<file path="src/rtl/tlb_fill.sv">
// tlb_fill: hardware page-table walker that fills an 8-entry TLB register file.
//
// On a one-cycle miss request it reads one word from a linear page table.
// If the page is present, it installs the translation into the register file.
// If the page is absent, it signals a fault. Either way it ends with a
// single-cycle miss_done pulse.
//
// Ports
//   clk          clock, rising-edge active
//   rst          asynchronous active-high reset
//   miss_req     one-cycle fill request for miss_va (honoured only when idle)
//   miss_va      faulting virtual address, VPN = miss_va[31:12]
//   flush        clears every valid bit and the replacement pointer
//   busy         FSM is not idle
//   miss_done    one-cycle completion pulse
//   miss_fault   qualifies miss_done: the page was not present
//   mem_req      page-table read request, held until mem_rdy
//   mem_addr     page-table word address
//   mem_rdy      read accepted; mem_rd_data valid in the same cycle
//   mem_rd_data  page-table word: [0] r/w, [1] present, [2] cacheable, [31:12] PPN
//   tlb_reg_out  packed entries, entry i at [i*PTE_WIDTH +: PTE_WIDTH]
//
// Entry format: [0] r/w, [1] present, [2] valid, [22:3] PPN, [42:23] VPN,
// [43] cacheable.
module tlb_fill #(
    parameter int          PTE_WIDTH = 44,
    parameter logic [31:0] PT_BASE   = 32'h0000_0000
) (
    input  logic                   clk,
    input  logic                   rst,
    input  logic                   miss_req,
    input  logic [31:0]            miss_va,
    input  logic                   flush,
    output logic                   busy,
    output logic                   miss_done,
    output logic                   miss_fault,
    output logic                   mem_req,
    output logic [31:0]            mem_addr,
    input  logic                   mem_rdy,
    input  logic [31:0]            mem_rd_data,
    output logic [PTE_WIDTH*8-1:0] tlb_reg_out
);

    typedef enum logic [2:0] {
        IDLE    = 3'd0,
        REQ     = 3'd1,
        INSTALL = 3'd2,
        DONE    = 3'd3,
        FAULT   = 3'd4
    } state_t;

    state_t               state_r;
    state_t               state_next_s;
    logic [19:0]          vpn_r;
    logic [19:0]          ppn_r;
    logic                 rw_r;
    logic                 present_r;
    logic                 cacheable_r;
    logic [2:0]           rr_ptr_r;
    logic [PTE_WIDTH-1:0] entry_r [8];

    logic                 hit_s;
    logic [2:0]           hit_idx_s;
    logic                 free_s;
    logic [2:0]           free_idx_s;
    logic [2:0]           target_s;
    logic                 use_rr_s;
    logic                 unused_s;

    // Assemble a valid TLB entry from the latched page-table fields.
    function automatic logic [PTE_WIDTH-1:0] make_entry(
        input logic        cacheable,
        input logic [19:0] vpn,
        input logic [19:0] ppn,
        input logic        present,
        input logic        rw
    );
        logic [PTE_WIDTH-1:0] e;
        e        = '0;
        e[0]     = rw;
        e[1]     = present;
        e[2]     = 1'b1;
        e[22:3]  = ppn;
        e[42:23] = vpn;
        e[43]    = cacheable;
        return e;
    endfunction

    // Page-offset bits and unused page-table attribute bits carry no information here.
    assign unused_s = ^{miss_va[11:0], mem_rd_data[11:3]};

    // State register.
    always_ff @(posedge clk or posedge rst) begin
        if (rst) begin
            state_r <= IDLE;
        end else begin
            state_r <= state_next_s;
        end
    end

    // Next-state logic; flush deliberately has no influence on the sequence.
    always_comb begin
        state_next_s = state_r;
        case (state_r)
            IDLE:    state_next_s = miss_req ? REQ : IDLE;
            REQ: begin
                if (mem_rdy) begin
                    state_next_s = mem_rd_data[1] ? INSTALL : FAULT;
                end else begin
                    state_next_s = REQ;
                end
            end
            INSTALL: state_next_s = DONE;
            DONE:    state_next_s = IDLE;
            FAULT:   state_next_s = IDLE;
            default: state_next_s = IDLE;
        endcase
    end

    // Status and memory-request outputs are pure decodes of the state register.
    always_comb begin
        busy       = (state_r != IDLE);
        mem_req    = (state_r == REQ);
        miss_done  = (state_r == DONE) || (state_r == FAULT);
        miss_fault = (state_r == FAULT);
        mem_addr   = PT_BASE + {10'b0, vpn_r, 2'b00};
    end

    // Target selection: an existing hit is reused so a VPN never appears twice,
    // then the lowest free slot, then the round-robin victim. The loop runs
    // downward so the lowest matching index is the one that survives.
    always_comb begin
        hit_s      = 1'b0;
        hit_idx_s  = 3'd0;
        free_s     = 1'b0;
        free_idx_s = 3'd0;
        for (int i = 7; i >= 0; i--) begin
            hit_idx_s  = (entry_r[i][2] && (entry_r[i][42:23] == vpn_r)) ? 3'(i) : hit_idx_s;
            hit_s      = hit_s | (entry_r[i][2] && (entry_r[i][42:23] == vpn_r));
            free_idx_s = (!entry_r[i][2]) ? 3'(i) : free_idx_s;
            free_s     = free_s | !entry_r[i][2];
        end
        target_s = hit_s ? hit_idx_s : (free_s ? free_idx_s : rr_ptr_r);
        use_rr_s = !hit_s && !free_s;
    end

    // Request latches, page-table word capture, entry install and flush.
    // Flush takes priority over an install in the same cycle.
    always_ff @(posedge clk or posedge rst) begin
        if (rst) begin
            vpn_r       <= 20'd0;
            ppn_r       <= 20'd0;
            rw_r        <= 1'b0;
            present_r   <= 1'b0;
            cacheable_r <= 1'b0;
            rr_ptr_r    <= 3'd0;
            for (int i = 0; i < 8; i++) begin
                entry_r[i] <= '0;
            end
        end else begin
            if (state_r == IDLE && miss_req) begin
                vpn_r <= miss_va[31:12];
            end
            if (state_r == REQ && mem_rdy) begin
                ppn_r       <= mem_rd_data[31:12];
                cacheable_r <= mem_rd_data[2];
                present_r   <= mem_rd_data[1];
                rw_r        <= mem_rd_data[0];
            end
            if (flush) begin
                for (int i = 0; i < 8; i++) begin
                    entry_r[i][2] <= 1'b0;
                end
                rr_ptr_r <= 3'd0;
            end else if (state_r == INSTALL) begin
                entry_r[target_s] <= make_entry(cacheable_r, vpn_r, ppn_r, present_r, rw_r);
                if (use_rr_s) begin
                    rr_ptr_r <= rr_ptr_r + 3'd1;
                end
            end
        end
    end

    // Register file exposed directly, no input-to-output path.
    for (genvar g = 0; g < 8; g++) begin : g_out
        assign tlb_reg_out[g*PTE_WIDTH +: PTE_WIDTH] = entry_r[g];
    end

endmodule

</file>
<file path="config.mk">
export PLATFORM = ihp-sg13g2
export DESIGN_NAME = tlb_fill
export DESIGN_NICKNAME = d
export VERILOG_FILES = /design/src/rtl/tlb_fill.sv
export SDC_FILE = /design/constraint.sdc
export NUM_CORES = 1
export LEC_CHECK = 0
export ABC_AREA = 1
export BUFFER_PORTS_ARGS = -buffer_cell sg13g2_buf_2
export CORE_UTILIZATION = 30
export DETAILED_ROUTE_END_ITERATION = 8
export GPL_TIMING_DRIVEN = 1
export PLACE_DENSITY = 0.59
export SYNTH_ARGS = -nofsm -noshare
export SYNTH_HDL_FRONTEND = slang
export SYNTH_SLANG_ARGS = --single-unit
</file>
<file path="constraint.sdc">
create_clock -name clk -period 11.93 [get_ports clk]
set_input_delay 2.386 -clock clk [delete_from_list [all_inputs] [get_ports clk]]
set_output_delay 2.386 -clock clk [all_outputs]
set_load 0.005 [all_outputs]
</file>
Yosys cells after proc, flatten, opt, wreduce, memory -nomap -nowiden
Index checks and enable logic that the tools add are counted.
- register bits after elaboration: 401
- input bits: 69
- output and inout port bits: 388
- word-level logic and storage cells: 120
- add/subtract/negate cells: 1
- magnitude comparators: 2
- eq/ne operators: 12
- mux-type cells: 37
- bitwise gates (word level): 16
- reduce and logical (&&, ||, !) cells: 29
- operators with widths (cell ; count):
    352-bit bitwise mux ; 1
    311-bit 2-to-1 mux ; 1
    20-bit equality test ; 8
    44-bit demux with 3-bit select ; 1
    3-bit 2-to-1 mux ; 23
    44-bit 2-to-1 mux ; 1
    1-bit bitwise OR ; 14
    1-bit logical AND ; 12
    1-bit zero test ; 10
    1-bit 2-to-1 mux ; 9
    3-bit one-hot mux with 3 select lines ; 1
    3-bit by 2-bit equality test with 1-bit output (second input constant) ; 2
    4-bit greater-or-equal comparator (second input constant) ; 1
    4-bit by 1-bit < comparator with 1-bit output (second input constant) ; 1
    3-bit NOT with 4-bit output ; 1
    2-bit AND reduction ; 2
    2-bit nonzero test ; 2
    3-bit by 1-bit adder with 3-bit output (second input constant) ; 1
    3-bit by 1-bit equality test with 1-bit output (second input constant) ; 1
    3-bit equality test (second input constant) ; 1
    3-bit zero test ; 1
    3-bit nonzero test ; 1
    1-bit logical OR ; 1
    1-bit NOT ; 1

Logic depth before layout (Yosys ltp)
Gate-level depths: netlist of the first run.
- depth after elaboration: 19
- mapped depth: 24
- gate-level depth less buffers: 19

Worst setup path before layout of the first run
No wires, ideal clock.
- path type: input-to-reg
- start point: input port flush
- end point: register entry_r (netlist bit tlb_reg_out[243])
- data arrival time: 3.109 ns
- required time: 11.811 ns
- setup slack: 8.702 ns
- stages: 9
- path buffers: 3
- cell sequence: inv_1 nand3_1 nor3_2 buf_8 nand3_1 buf_4 buf_8 nand2_1 nand2_1
- longest elaborated chain between the ends: 2
- ends and longest elaborated chain (element ; RTL line ; text):
    from (decl) ; 33 ; input logic flush,
    1-bit NOT (no source line) ; -- ;
    2-bit AND reduction (no source line) ; -- ;
    to (signal, indexed assignment) ; 176 ; entry_r[target_s] <= make_entry(cacheable_r, vpn_r, ppn_r, present_r, rw_r);
    to (decl) ; 60 ; logic [PTE_WIDTH-1:0] entry_r [8];
No other way between the ends.
A chain may end at the register's enable or synchronous reset.

==> flow_summary.json, run 1 <==
{
  "grt_pass1_vias": 20696,
  "cts_resized": 0,
  "slowest_stage": "buf_1",
  "numClockSinks": 401,
  "fp-row-count": 98,
  "vdd.ir_drop.worst_mv": 2.32,
  "relSlewSlack_pct": 79.3,
  "portBuffers": 423,
  "final_hold_viol_count": 0,
  "netlist_instances": 2706,
  "via_count": 20611,
  "synth_warnings": 1,
  "timing.fmax_mhz": 226,
  "fin_crit_ns": 4.42,
  "cts_made_buffers": 60,
  "antenna_found_initial": 0,
  "p_clk_share_pct": 26.2,
  "dr.pass1.iters": 5,
  "num_tap_cells": 0,
  "cts_max_level": 3,
  "yosysSeqAreaShare_pct": 47.3,
  "p_int_mw": 3.26,
  "synth.avg_cell_area_um2": 15.3,
  "die_h_um": 407,
  "ys_top_cells_by_count": "nand2_1, dfrbpq_1, nand4_1",
  "start_util_pct": 30.2,
  "power_mw": 4.68,
  "wl_per_cell_um": 37.9,
  "die-area_mm2": 0.166,
  "hold_class": "flip-flop to flip-flop",
  "tns_ns": 0,
  "place_congestion": 0.574,
  "crit_fanout": 8,
  "rsz0062_at_grt": "false",
  "path_class": "input pin to asynchronous set/reset pin",
  "cts-hold-fix-buffers": 0,
  "clk_latency_ns": 0.30,
  "gr-total-overflow": 0,
  "worstMarginPinSlew_ns": 0.518,
  "final-setup-viol-count": 0,
  "clock-skew-final_ns": 0.0105,
  "critPathCaptureType": "asynchronous set/reset pin",
  "crit_buf_inv": 10,
  "seqPwrFrac_pct": 49.2,
  "cts_setup_buffers": 0,
  "crit_chain": "buf_2 > inv_1 > buf_1 > buf_1 > buf_1 > buf_1 > buf_1 > buf_1 > buf_1 > buf_1",
  "path_clk_slew_ns": 0.02,
  "drt_iter0_markers": 1278,
  "drv_cap": 0,
  "arrival_ns": 4.55,
  "finalCritPeriodShare_pct": 37.1,
  "crit_family": "buffers and inverters",
  "area_growth_pct": 12.6,
  "yosysMostFrequentCell": "nand2_1",
  "die_x_um": 407,
  "dpl.hpwl_um": 101000,
  "wl_um": 124000,
  "cts_tree": "built",
  "synth_cell_type_count": 31,
  "status": "finished, final reports clean",
  "grt_max_degree": 9,
  "p_switching_mw": 1.41,
  "power.share.switching_pct": 30.1,
  "p_leak_nw": 5910,
  "slew_viol_final": 0,
  "final_util_pct": 34.0,
  "synth.area.top_cells": "dfrbpq_1, nand2_1, nand4_1",
  "grt_first_pass_wirelength_um": 174000,
  "insertedDiodeCount": 0,
  "drv_fanout": 0,
  "power_density_mw_per_mm2": 100,
  "timing.final.ws_setup_ns": 7.51,
  "layout-drive-gt1-share_pct": 21.6,
  "finish.net_count": 3334,
  "root_buffer": "buf_16",
  "grt_use_total_pct": 9.49,
  "clockBufferDepth": 3,
  "comb_power_share_pct": 24.5,
  "ys_ff_latch": 401,
  "antenna_left": 0,
  "drc": 0,
  "ios": 457,
  "core_mm2": 0.138,
  "synth_top_cell_by_area": "dfrbpq_1",
  "ys.flop_type": "dfrbpq_1",
  "synth.top_cell.area_share_pct": 47.3,
  "place_ws_ns": 7.13,
  "cpMostUsedCell": "buf_1",
  "critPathMaxStageDelay_ns": 0.26,
  "crit_required_ns": 12.05,
  "viasPerCell": 6.30,
  "cp-start-kind": "input pin",
  "syn_area_mm2": 0.0415
}
==> cell usage in the layout (no fill, tap or decap), types with 13 or more instances in the layout <==
cell / synthesis / final
nand2_1: 740 / 740
buf_2: 40 / 423
dfrbpq_1: 401 / 401
buf_1: 96 / 327
nand4_1: 274 / 274
nor2_1: 205 / 205
nand2_2: 181 / 181
o21ai_1: 152 / 152
inv_1: 124 / 125
buf_16: 15 / 66
nand3_1: 59 / 59
a21oi_1: 57 / 57
nand2b_1: 42 / 42
xor2_1: 41 / 41
xnor2_1: 39 / 39
nor2b_1: 25 / 25
nor3_1: 23 / 23
nand3b_1: 15 / 15
inv_4: 14 / 14
nor2_2: 13 / 13
==> worst min-delay path, stage by stage, from the launching register on <==
cell and delay [ns]:
dfrbpq_1 0.18, nand2_2 0.04, nand2_2 0.03
==> metal layers <==
| metal | global-route usage (%) | vias up | share of wire (%) | wire length [um] |
|---|---|---|---|---|
| Metal1 | - | 10216 | - | - |
| Metal4 | 0.177 | 12 | 4.3 | 5350 |
| Metal3 | 16.2 | 626 | 47 | 58100 |
| Metal2 | 22.0 | 9757 | 49 | 60300 |
| Metal5 | 0.0597 | - | 0.23 | 280 |
==> flip-flops by register name (all words and copies together), names as in the netlist <==
name         count
state_r          3
ppn_r           20
cacheable_r      1
rr_ptr_r         3
rw_r             1
vpn_r           20
tlb_reg_out    352
present_r        1
==> power by group through the flow <==
stage | clock network, mW | registers, mW | logic (mW)
after floorplan | 0 | 2.20 | 0.892
after global placement | 0 | 2.33 | 1.14
after detailed placement | 0 | 2.32 | 1.14
after CTS | 1.23 | 2.31 | 1.14
after global routing | 1.28 | 2.33 | 1.27
final | 1.23 | 2.30 | 1.15
==> path summary, 6_finish.rpt <==
kind	start	to	slack (ns)	depth (start not counted)
worst min-delay path	tlb_reg_out[97]	tlb_reg_out[97]	0.29	2
max in group clk	flush	tlb_reg_out[233]	7.89	10
worst max register to register	vpn_r[3]	tlb_reg_out[40]	8.04	19
min in group asynchronous	rst	tlb_reg_out[318]	2.48	2
worst max-delay path	rst	tlb_reg_out[42]	7.51	10
worst min register to register	tlb_reg_out[97]	tlb_reg_out[97]	0.29	2
==> per-stage QoR <==
step | instances | area (um2) | hold WS [ns]
2_1_floorplan | 2717 | 41600 | 0.272
3_3_place_gp | 3203 | 43800 | 0.275
3_5_place_dp | 3203 | 43800 | 0.278
4_1_cts | 3270 | 46800 | 0.285
5_1_grt | 3270 | 46800 | 0.296
6_report | 3270 | 46800 | 0.285
==> area by class of cell <==
type                       count  area, um2
sequential                   401      19600
timing repair buffer         750       6210
clock inverter                 1       5.44
fill                        9031      90900
inverter                     144        936
multi-input combinational   1896      16900
tie                           12       87.1
clock buffer                  66       2990
==> kinds of logic (layout without fill, tap and decap cells) <==
group	Yosys count	count (layout)	share of synthesized area, %
buffers and inverters	408	961	12.0
XOR/XNOR	80	80	2.80
flip-flops	401	401	47.3
AO/OA/AOI/OAI	216	216	4.75
AND/OR/NAND/NOR	1600	1600	33.1
other	1	12	0.0175
Note: power is estimated with default switching activity, not from simulation.
==> run 2: changes to the inputs <==
ABC_AREA = 0   (was 1)
PLACE_DENSITY = 0.63   (was 0.59)
clock period = 3.9 ns   (was 11.93 ns; I/O delays follow)
==> run 2 against run 1 <==
Highest routed layer unchanged. Non-clock buffer count down 120. First-iteration DRC count down 57%. Global-route usage down 1.2 points. Setup slack worse by 6.7 ns. Power rose to 2.7 times the previous value. Routed wire length down 29%. Clock-buffer cell count unchanged. Flip-flop and latch count unchanged. Synthesized cell count down 55%. Clock power rose to 3.0 times the previous value. Design area down 16%.
==> flow_summary.json, run 2 <==
{
  "hold_start": "ppn_r[3]",
  "postLayoutCellArea_mm2": 0.0391,
  "synth.top_cell.area_share_pct": 59.8,
  "clk_latency_ns": 0.29,
  "clockBufferDepth": 3,
  "cts_made_buffers": 60,
  "die-area_mm2": 0.134,
  "fp-row-count": 87,
  "cpMostUsedCell": "buf_2",
  "grt_max_degree": 9,
  "synth_top_cell_by_area": "dfrbpq_1",
  "relSlewSlack_pct": 77.7,
  "arrival_ns": 3.28,
  "wl_metal2_um": 43100,
  "slew_viol_final": 0,
  "power_density_mw_per_mm2": 324,
  "final_common_cell": "buf_2",
  "gr-total-overflow": 0,
  "timing.fmax_mhz": 321,
  "antenna_found_initial": 0,
  "yosysMostFrequentCell": "dfrbpq_1",
  "die_x_um": 366,
  "die_h_um": 366,
  "crit_path_start": "vpn_r[5]",
  "area_growth_pct": 18.9,
  "core_mm2": 0.109,
  "drv_fanout": 0,
  "route.metal4.wl_um": 899,
  "crit_fanout": 8,
  "cts_setup_buffers": 0,
  "drc": 0,
  "root_buffer": "buf_16",
  "ys_ff_latch": 401,
  "via_count": 11496,
  "largest_reg_flops": 352,
  "fin_crit_ns": 3.12,
  "worstMarginPinSlew_ns": 0.559,
  "crit_chain": "buf_2 > buf_1 > xnor2_1 > nand4_1 > nor3_1 > a22oi_1 > nand3_1 > or3_1 > nand3_1 > nand2_1 > buf_2 > buf_2 > mux2_1",
  "yosysSeqAreaShare_pct": 59.8,
  "synth_cell_type_count": 30,
  "cp-start-kind": "flip-flop",
  "critPathCaptureType": "flip-flop",
  "ys_top_cells_by_count": "dfrbpq_1, mux2_1, xnor2_1",
  "grt_pass1_vias": 12783,
  "seqPwrFrac_pct": 52.8,
  "dr.pass1.iters": 4,
  "power.share.switching_pct": 23.0,
  "netlist_instances": 1226,
  "final_hold_viol_count": 0,
  "p_clk_share_pct": 29.5,
  "synth.area.top_cells": "dfrbpq_1, mux2_1, xnor2_1",
  "cts_max_level": 3,
  "dpl_cell_area_mm2": 0.0361,
  "vdd.ir_drop.worst_mv": 6.60,
  "cts-hold-fix-buffers": 0,
  "tns_ns": 0,
  "final_cell_mix": "buf_2, dfrbpq_1, mux2_1",
  "ys.flop_type": "dfrbpq_1",
  "finalCritPeriodShare_pct": 79.9,
  "critPathMaxStageDelay_ns": 0.41,
  "place_congestion": 0.610,
  "viasPerCell": 6.35,
  "finish.net_count": 1873,
  "layout-drive-gt1-share_pct": 29.3,
  "clock-skew-final_ns": 0.0110,
  "wl_um": 88400,
  "portBuffers": 423,
  "dr_wl_metal3_um": 44400,
  "status": "finished, final reports clean",
  "hold_class": "flip-flop to flip-flop",
  "grt_first_pass_wirelength_um": 121000,
  "comb_power_share_pct": 17.8,
  "drt_iter0_markers": 547,
  "num_tap_cells": 0,
  "syn_area_mm2": 0.0329,
  "cts_tree": "built",
  "synth.avg_cell_area_um2": 26.8,
  "synth_warnings": 1,
  "antenna_left": 0,
  "crit_required_ns": 4.06,
  "rsz0062_at_grt": "false",
  "path_class": "flip-flop to flip-flop",
  "cts_resized": 0,
  "final-setup-viol-count": 0,
  "p_int_mw": 9.75,
  "wl_per_cell_um": 48.9,
  "p_leak_nw": 4660,
  "p_switching_mw": 2.91,
  "numClockSinks": 401,
  "grt_use_total_pct": 8.33,
  "insertedDiodeCount": 0,
  "start_util_pct": 30.2,
  "dpl.hpwl_um": 71400,
  "slowest_stage": "nand2_1",
  "r2r_start": "vpn_r[5]",
  "drv_cap": 0,
  "ios": 457,
  "path_clk_slew_ns": 0.02
}
[run 2: logic make-up after synthesis]
logic type / synth area share [%]
AO/OA/AOI/OAI: 0.772
AND/OR/NAND/NOR: 3.52
buffers and inverters: 7.35
flip-flops: 59.8
multiplexers: 21.4
XOR/XNOR: 7.20
other: 0.0221
[run 2: worst paths after layout]
path / to / slack (ns) / cells after the start
setup / recovery: tlb_reg_out[317] / 0.78 / 13
hold / removal: tlb_reg_out[50] / 0.31 / 1
setup reg to reg: tlb_reg_out[317] / 0.78 / 13
hold reg to reg: tlb_reg_out[50] / 0.31 / 1
max in group asynchronous: tlb_reg_out[5] / 2.01 / 7
min in group asynchronous: tlb_reg_out[108] / 0.92 / 3
[run 2: through the flow]
stage / hold slack [ns] / worst slack [ns] / util (%) / instances / power [mW]
detailed placement: 0.300 / 0.670 / 33.2 / 1742 / 8.98
global placement: 0.289 / 0.740 / 33.2 / 1742 / 8.95
global route: 0.319 / 0.431 / 35.9 / 1809 / 13.1
floorplan: 0.303 / 1.18 / - / 1237 / 8.20
CTS: 0.307 / 0.658 / 35.9 / 1809 / 12.7
finish: 0.309 / 0.783 / 35.9 / 1809 / 12.7
[run 2: power by group through the flow]
stage                     Sequential [mW]  Combinational (mW)  Clock [mW]
after floorplan                      6.51                1.69           0
after global placement               6.72                2.24           0
after detailed placement             6.73                2.26           0
after CTS                            6.69                2.27        3.74
after global routing                 6.74                2.44        3.89
final                                6.68                2.25        3.73
[run 2: area by class of cell]
cell class | count | area (um2)
tie | 12 | 87.1
inverter | 12 | 70.8
clock buffer | 66 | 2990
timing repair buffer | 630 | 5480
fill | 6596 | 69700
clock inverter | 1 | 5.44
sequential | 401 | 19600
multi-input combinational | 687 | 10800
[run 2: layer usage]
metal | up-vias | track usage (%) | share of wire (%)
Metal2 | 5680 | 18.4 | 49
Metal3 | 114 | 15.1 | 50
Metal1 | 5700 | - | -
Metal5 | - | 0 | 0.055
Metal4 | 2 | 0.0533 | 1.0
[run 2: worst max-delay path, delay by kind of cell (launching register included)]
kind | cells | cell delay [ns]
AO/OA/AOI/OAI | 1 | 0.13
buffers and inverters | 4 | 0.79
AND/OR/NAND/NOR | 6 | 1.38
XOR/XNOR | 1 | 0.24
flip-flops | 1 | 0.24
multiplexers | 1 | 0.20
==> run 3: changes to the inputs <==
ABC_AREA = 1   (was 0)
PLACE_DENSITY = 0.59   (was 0.63)
clock period = 3.2 ns   (was 3.9 ns; I/O delays follow)
==> run 3 against run 2 <==
Global-route usage is 1.4 points higher. Die area is 24% higher. Power is 39% higher. Critical path depth up 6. Worst hold slack lost 0.026 ns. Via count is 81% higher. Sequential share of layout area shrank 8.9 points. Clock skew increased by 0.0026 ns. Register-to-register slack got worse by 0.40 ns. Core utilization fell by 1.5 points. Routed wire length grew 43%.
==> flow_summary.json, run 3 (same netlist as run 1, synthesis figures left out) <==
{
  "layout-drive-gt1-share_pct": 22.8,
  "numClockSinks": 401,
  "die_h_um": 407,
  "status": "finished, final reports clean",
  "path_clk_slew_ns": 0.02,
  "p_int_mw": 12.3,
  "via_count": 20795,
  "wl_um": 127000,
  "final_common_cell": "nand2_1",
  "final_cell_mix": "nand2_1, buf_2, dfrbpq_1",
  "rsz0062_at_grt": "false",
  "viasPerCell": 6.24,
  "clk_latency_ns": 0.30,
  "grt_first_pass_wirelength_um": 177000,
  "final_util_pct": 34.5,
  "clockBufferDepth": 3,
  "critPathMaxStageDelay_ns": 0.34,
  "hold_start": "tlb_reg_out[51]",
  "dr.pass1.iters": 5,
  "wl_per_cell_um": 38.0,
  "root_buffer": "buf_16",
  "comb_power_share_pct": 25.1,
  "crit_buf_inv": 5,
  "cts_setup_buffers": 0,
  "fp-row-count": 98,
  "hold_end": "tlb_reg_out[51]",
  "die-area_mm2": 0.166,
  "r2r_slack_ns": 0.38,
  "fill_cells": 9053,
  "finalCritPeriodShare_pct": 88.0,
  "fin_crit_ns": 2.82,
  "r2r_start": "vpn_r[15]",
  "grt_use_total_pct": 9.68,
  "vdd.ir_drop.worst_mv": 20.4,
  "ios": 457,
  "gr-total-overflow": 0,
  "tns_ns": 0,
  "final_hold_viol_count": 0,
  "min_path_cells": 2,
  "power_density_mw_per_mm2": 372,
  "postLayoutCellArea_mm2": 0.0474,
  "grt_pass1_vias": 20827,
  "p_clk_share_pct": 26.0,
  "place_congestion": 0.569,
  "drv_cap": 0,
  "slew_viol_final": 0,
  "cpMostUsedCell": "nor2_2",
  "path_class": "flip-flop to flip-flop",
  "crit_chain": "buf_2 > buf_2 > nand2_1 > nand2_1 > nor2_1 > nand2_1 > nor2_1 > nand3_1 > nand2_2 > nor2_2 > nand3_1 > nor2_2 > nor2_2 > nor2_2 > buf_1 > buf_1 > buf_1 > nand4_1 > nand2_2",
  "die_x_um": 407,
  "timing.fmax_mhz": 355,
  "finish.net_count": 3397,
  "critPathCaptureType": "flip-flop",
  "multi_input_area_mm2": 0.0169,
  "clock-skew-final_ns": 0.0136,
  "regArea_mm2": 0.0196,
  "antenna_left": 0,
  "crit_fanout": 8,
  "crit_required_ns": 3.37,
  "start_util_pct": 30.2,
  "seqPwrFrac_pct": 49.0,
  "drv_fanout": 0,
  "dpl_cell_area_mm2": 0.0444,
  "relSlewSlack_pct": 77.3,
  "slowest_stage": "dfrbpq_1",
  "p_switching_mw": 5.34,
  "cts_max_level": 3,
  "antenna_found_initial": 1,
  "cts_resized": 0,
  "drt_iter0_markers": 1273,
  "cts-hold-fix-buffers": 0,
  "core_mm2": 0.138,
  "num_tap_cells": 0,
  "cts_tree": "built",
  "cp-start-kind": "flip-flop",
  "drc": 0,
  "portBuffers": 423,
  "power.share.switching_pct": 30.3,
  "p_leak_nw": 5860,
  "crit_family": "simple AND/OR/NAND/NOR gates",
  "area_growth_pct": 14.2,
  "regToRegEndpoint": "tlb_reg_out[94]",
  "r2r_cells": 19,
  "whs_ns": 0.283,
  "worstMarginPinSlew_ns": 0.570,
  "final-setup-viol-count": 0,
  "arrival_ns": 2.99,
  "largest_reg_flops": 352,
  "grt_max_degree": 9,
  "cts_made_buffers": 60,
  "hold_class": "flip-flop to flip-flop",
  "dpl.hpwl_um": 103000
}
## run 3: cell types whose count changed in the layout (fill, tap and decap cells not counted), sizes merged, moves of 17 or more
| cell | change |
|---|---|
| xnor2 | -104 |
| mux2 | -387 |
| xor2 | +21 |
| inv | +132 |
| buf | +183 |
| nand3 | +41 |
| nor3 | +17 |
| nand2b | +37 |
| nor2 | +211 |
| nand4 | +241 |
| a21oi | +53 |
| nand2 | +911 |
| o21ai | +137 |
| nor2b | +23 |
## run 3: stage by stage
step | std cells | total power, mW | setup WS [ns]
after detailed placement | 3266 | 13.1 | 0.346
after floorplan | 2717 | 11.4 | 0.621
final | 3334 | 17.6 | 0.383
after global routing | 3333 | 18.4 | 0.0522
after CTS | 3333 | 17.6 | 0.309
after global placement | 3266 | 13.1 | 0.314
## run 3: tightest hold or removal path, cell delays in order, from the launching register on
cell and delay (ns):
dfrbpq_1 0.17, nand2_1 0.04, nand2_1 0.04
## run 3: routing by layer
| metal | GRT usage [%] | routed length [um] |
|---|---|---|
| Metal4 | 0.262 | 4960 |
| Metal2 | 22.7 | 62700 |
| Metal5 | 0 | 232 |
| Metal3 | 16.3 | 58800 |
## run 3: worst max path at each step
stage	depth (start not counted)	slack, ns	end	from
6_report	19	0.38	tlb_reg_out[94]	vpn_r[15]
5_1_grt	19	0.05	tlb_reg_out[59]	vpn_r[5]
4_1_cts	16	0.31	tlb_reg_out[59]	vpn_r[15]
3_5_place_dp	16	0.35	tlb_reg_out[53]	vpn_r[15]
3_3_place_gp	16	0.31	tlb_reg_out[53]	vpn_r[15]
2_1_floorplan	1	0.62	cacheable_r	rst
## run 3: area by class of cell
| type | instances | area share, % |
|---|---|---|
| tie cells | 12 | 0.184 |
| multi-input cells | 1896 | 35.6 |
| flip-flops and latches | 401 | 41.4 |
| clock buffers | 66 | 6.31 |
| repair buffers | 813 | 14.5 |
| inverters | 144 | 1.99 |
| diodes | 1 | 0.0115 |
| clock inverters | 1 | 0.0115 |
## run 3: power groups by stage
| stage | Sequential (mW) | Combinational (mW) | Clock [mW] |
|---|---|---|---|
| finish | 8.64 | 4.42 | 4.58 |
| global route | 8.75 | 4.86 | 4.78 |
| CTS | 8.66 | 4.39 | 4.60 |
| detailed placement | 8.71 | 4.37 | 0 |
| global placement | 8.71 | 4.36 | 0 |
| floorplan | 8.09 | 3.32 | 0 |
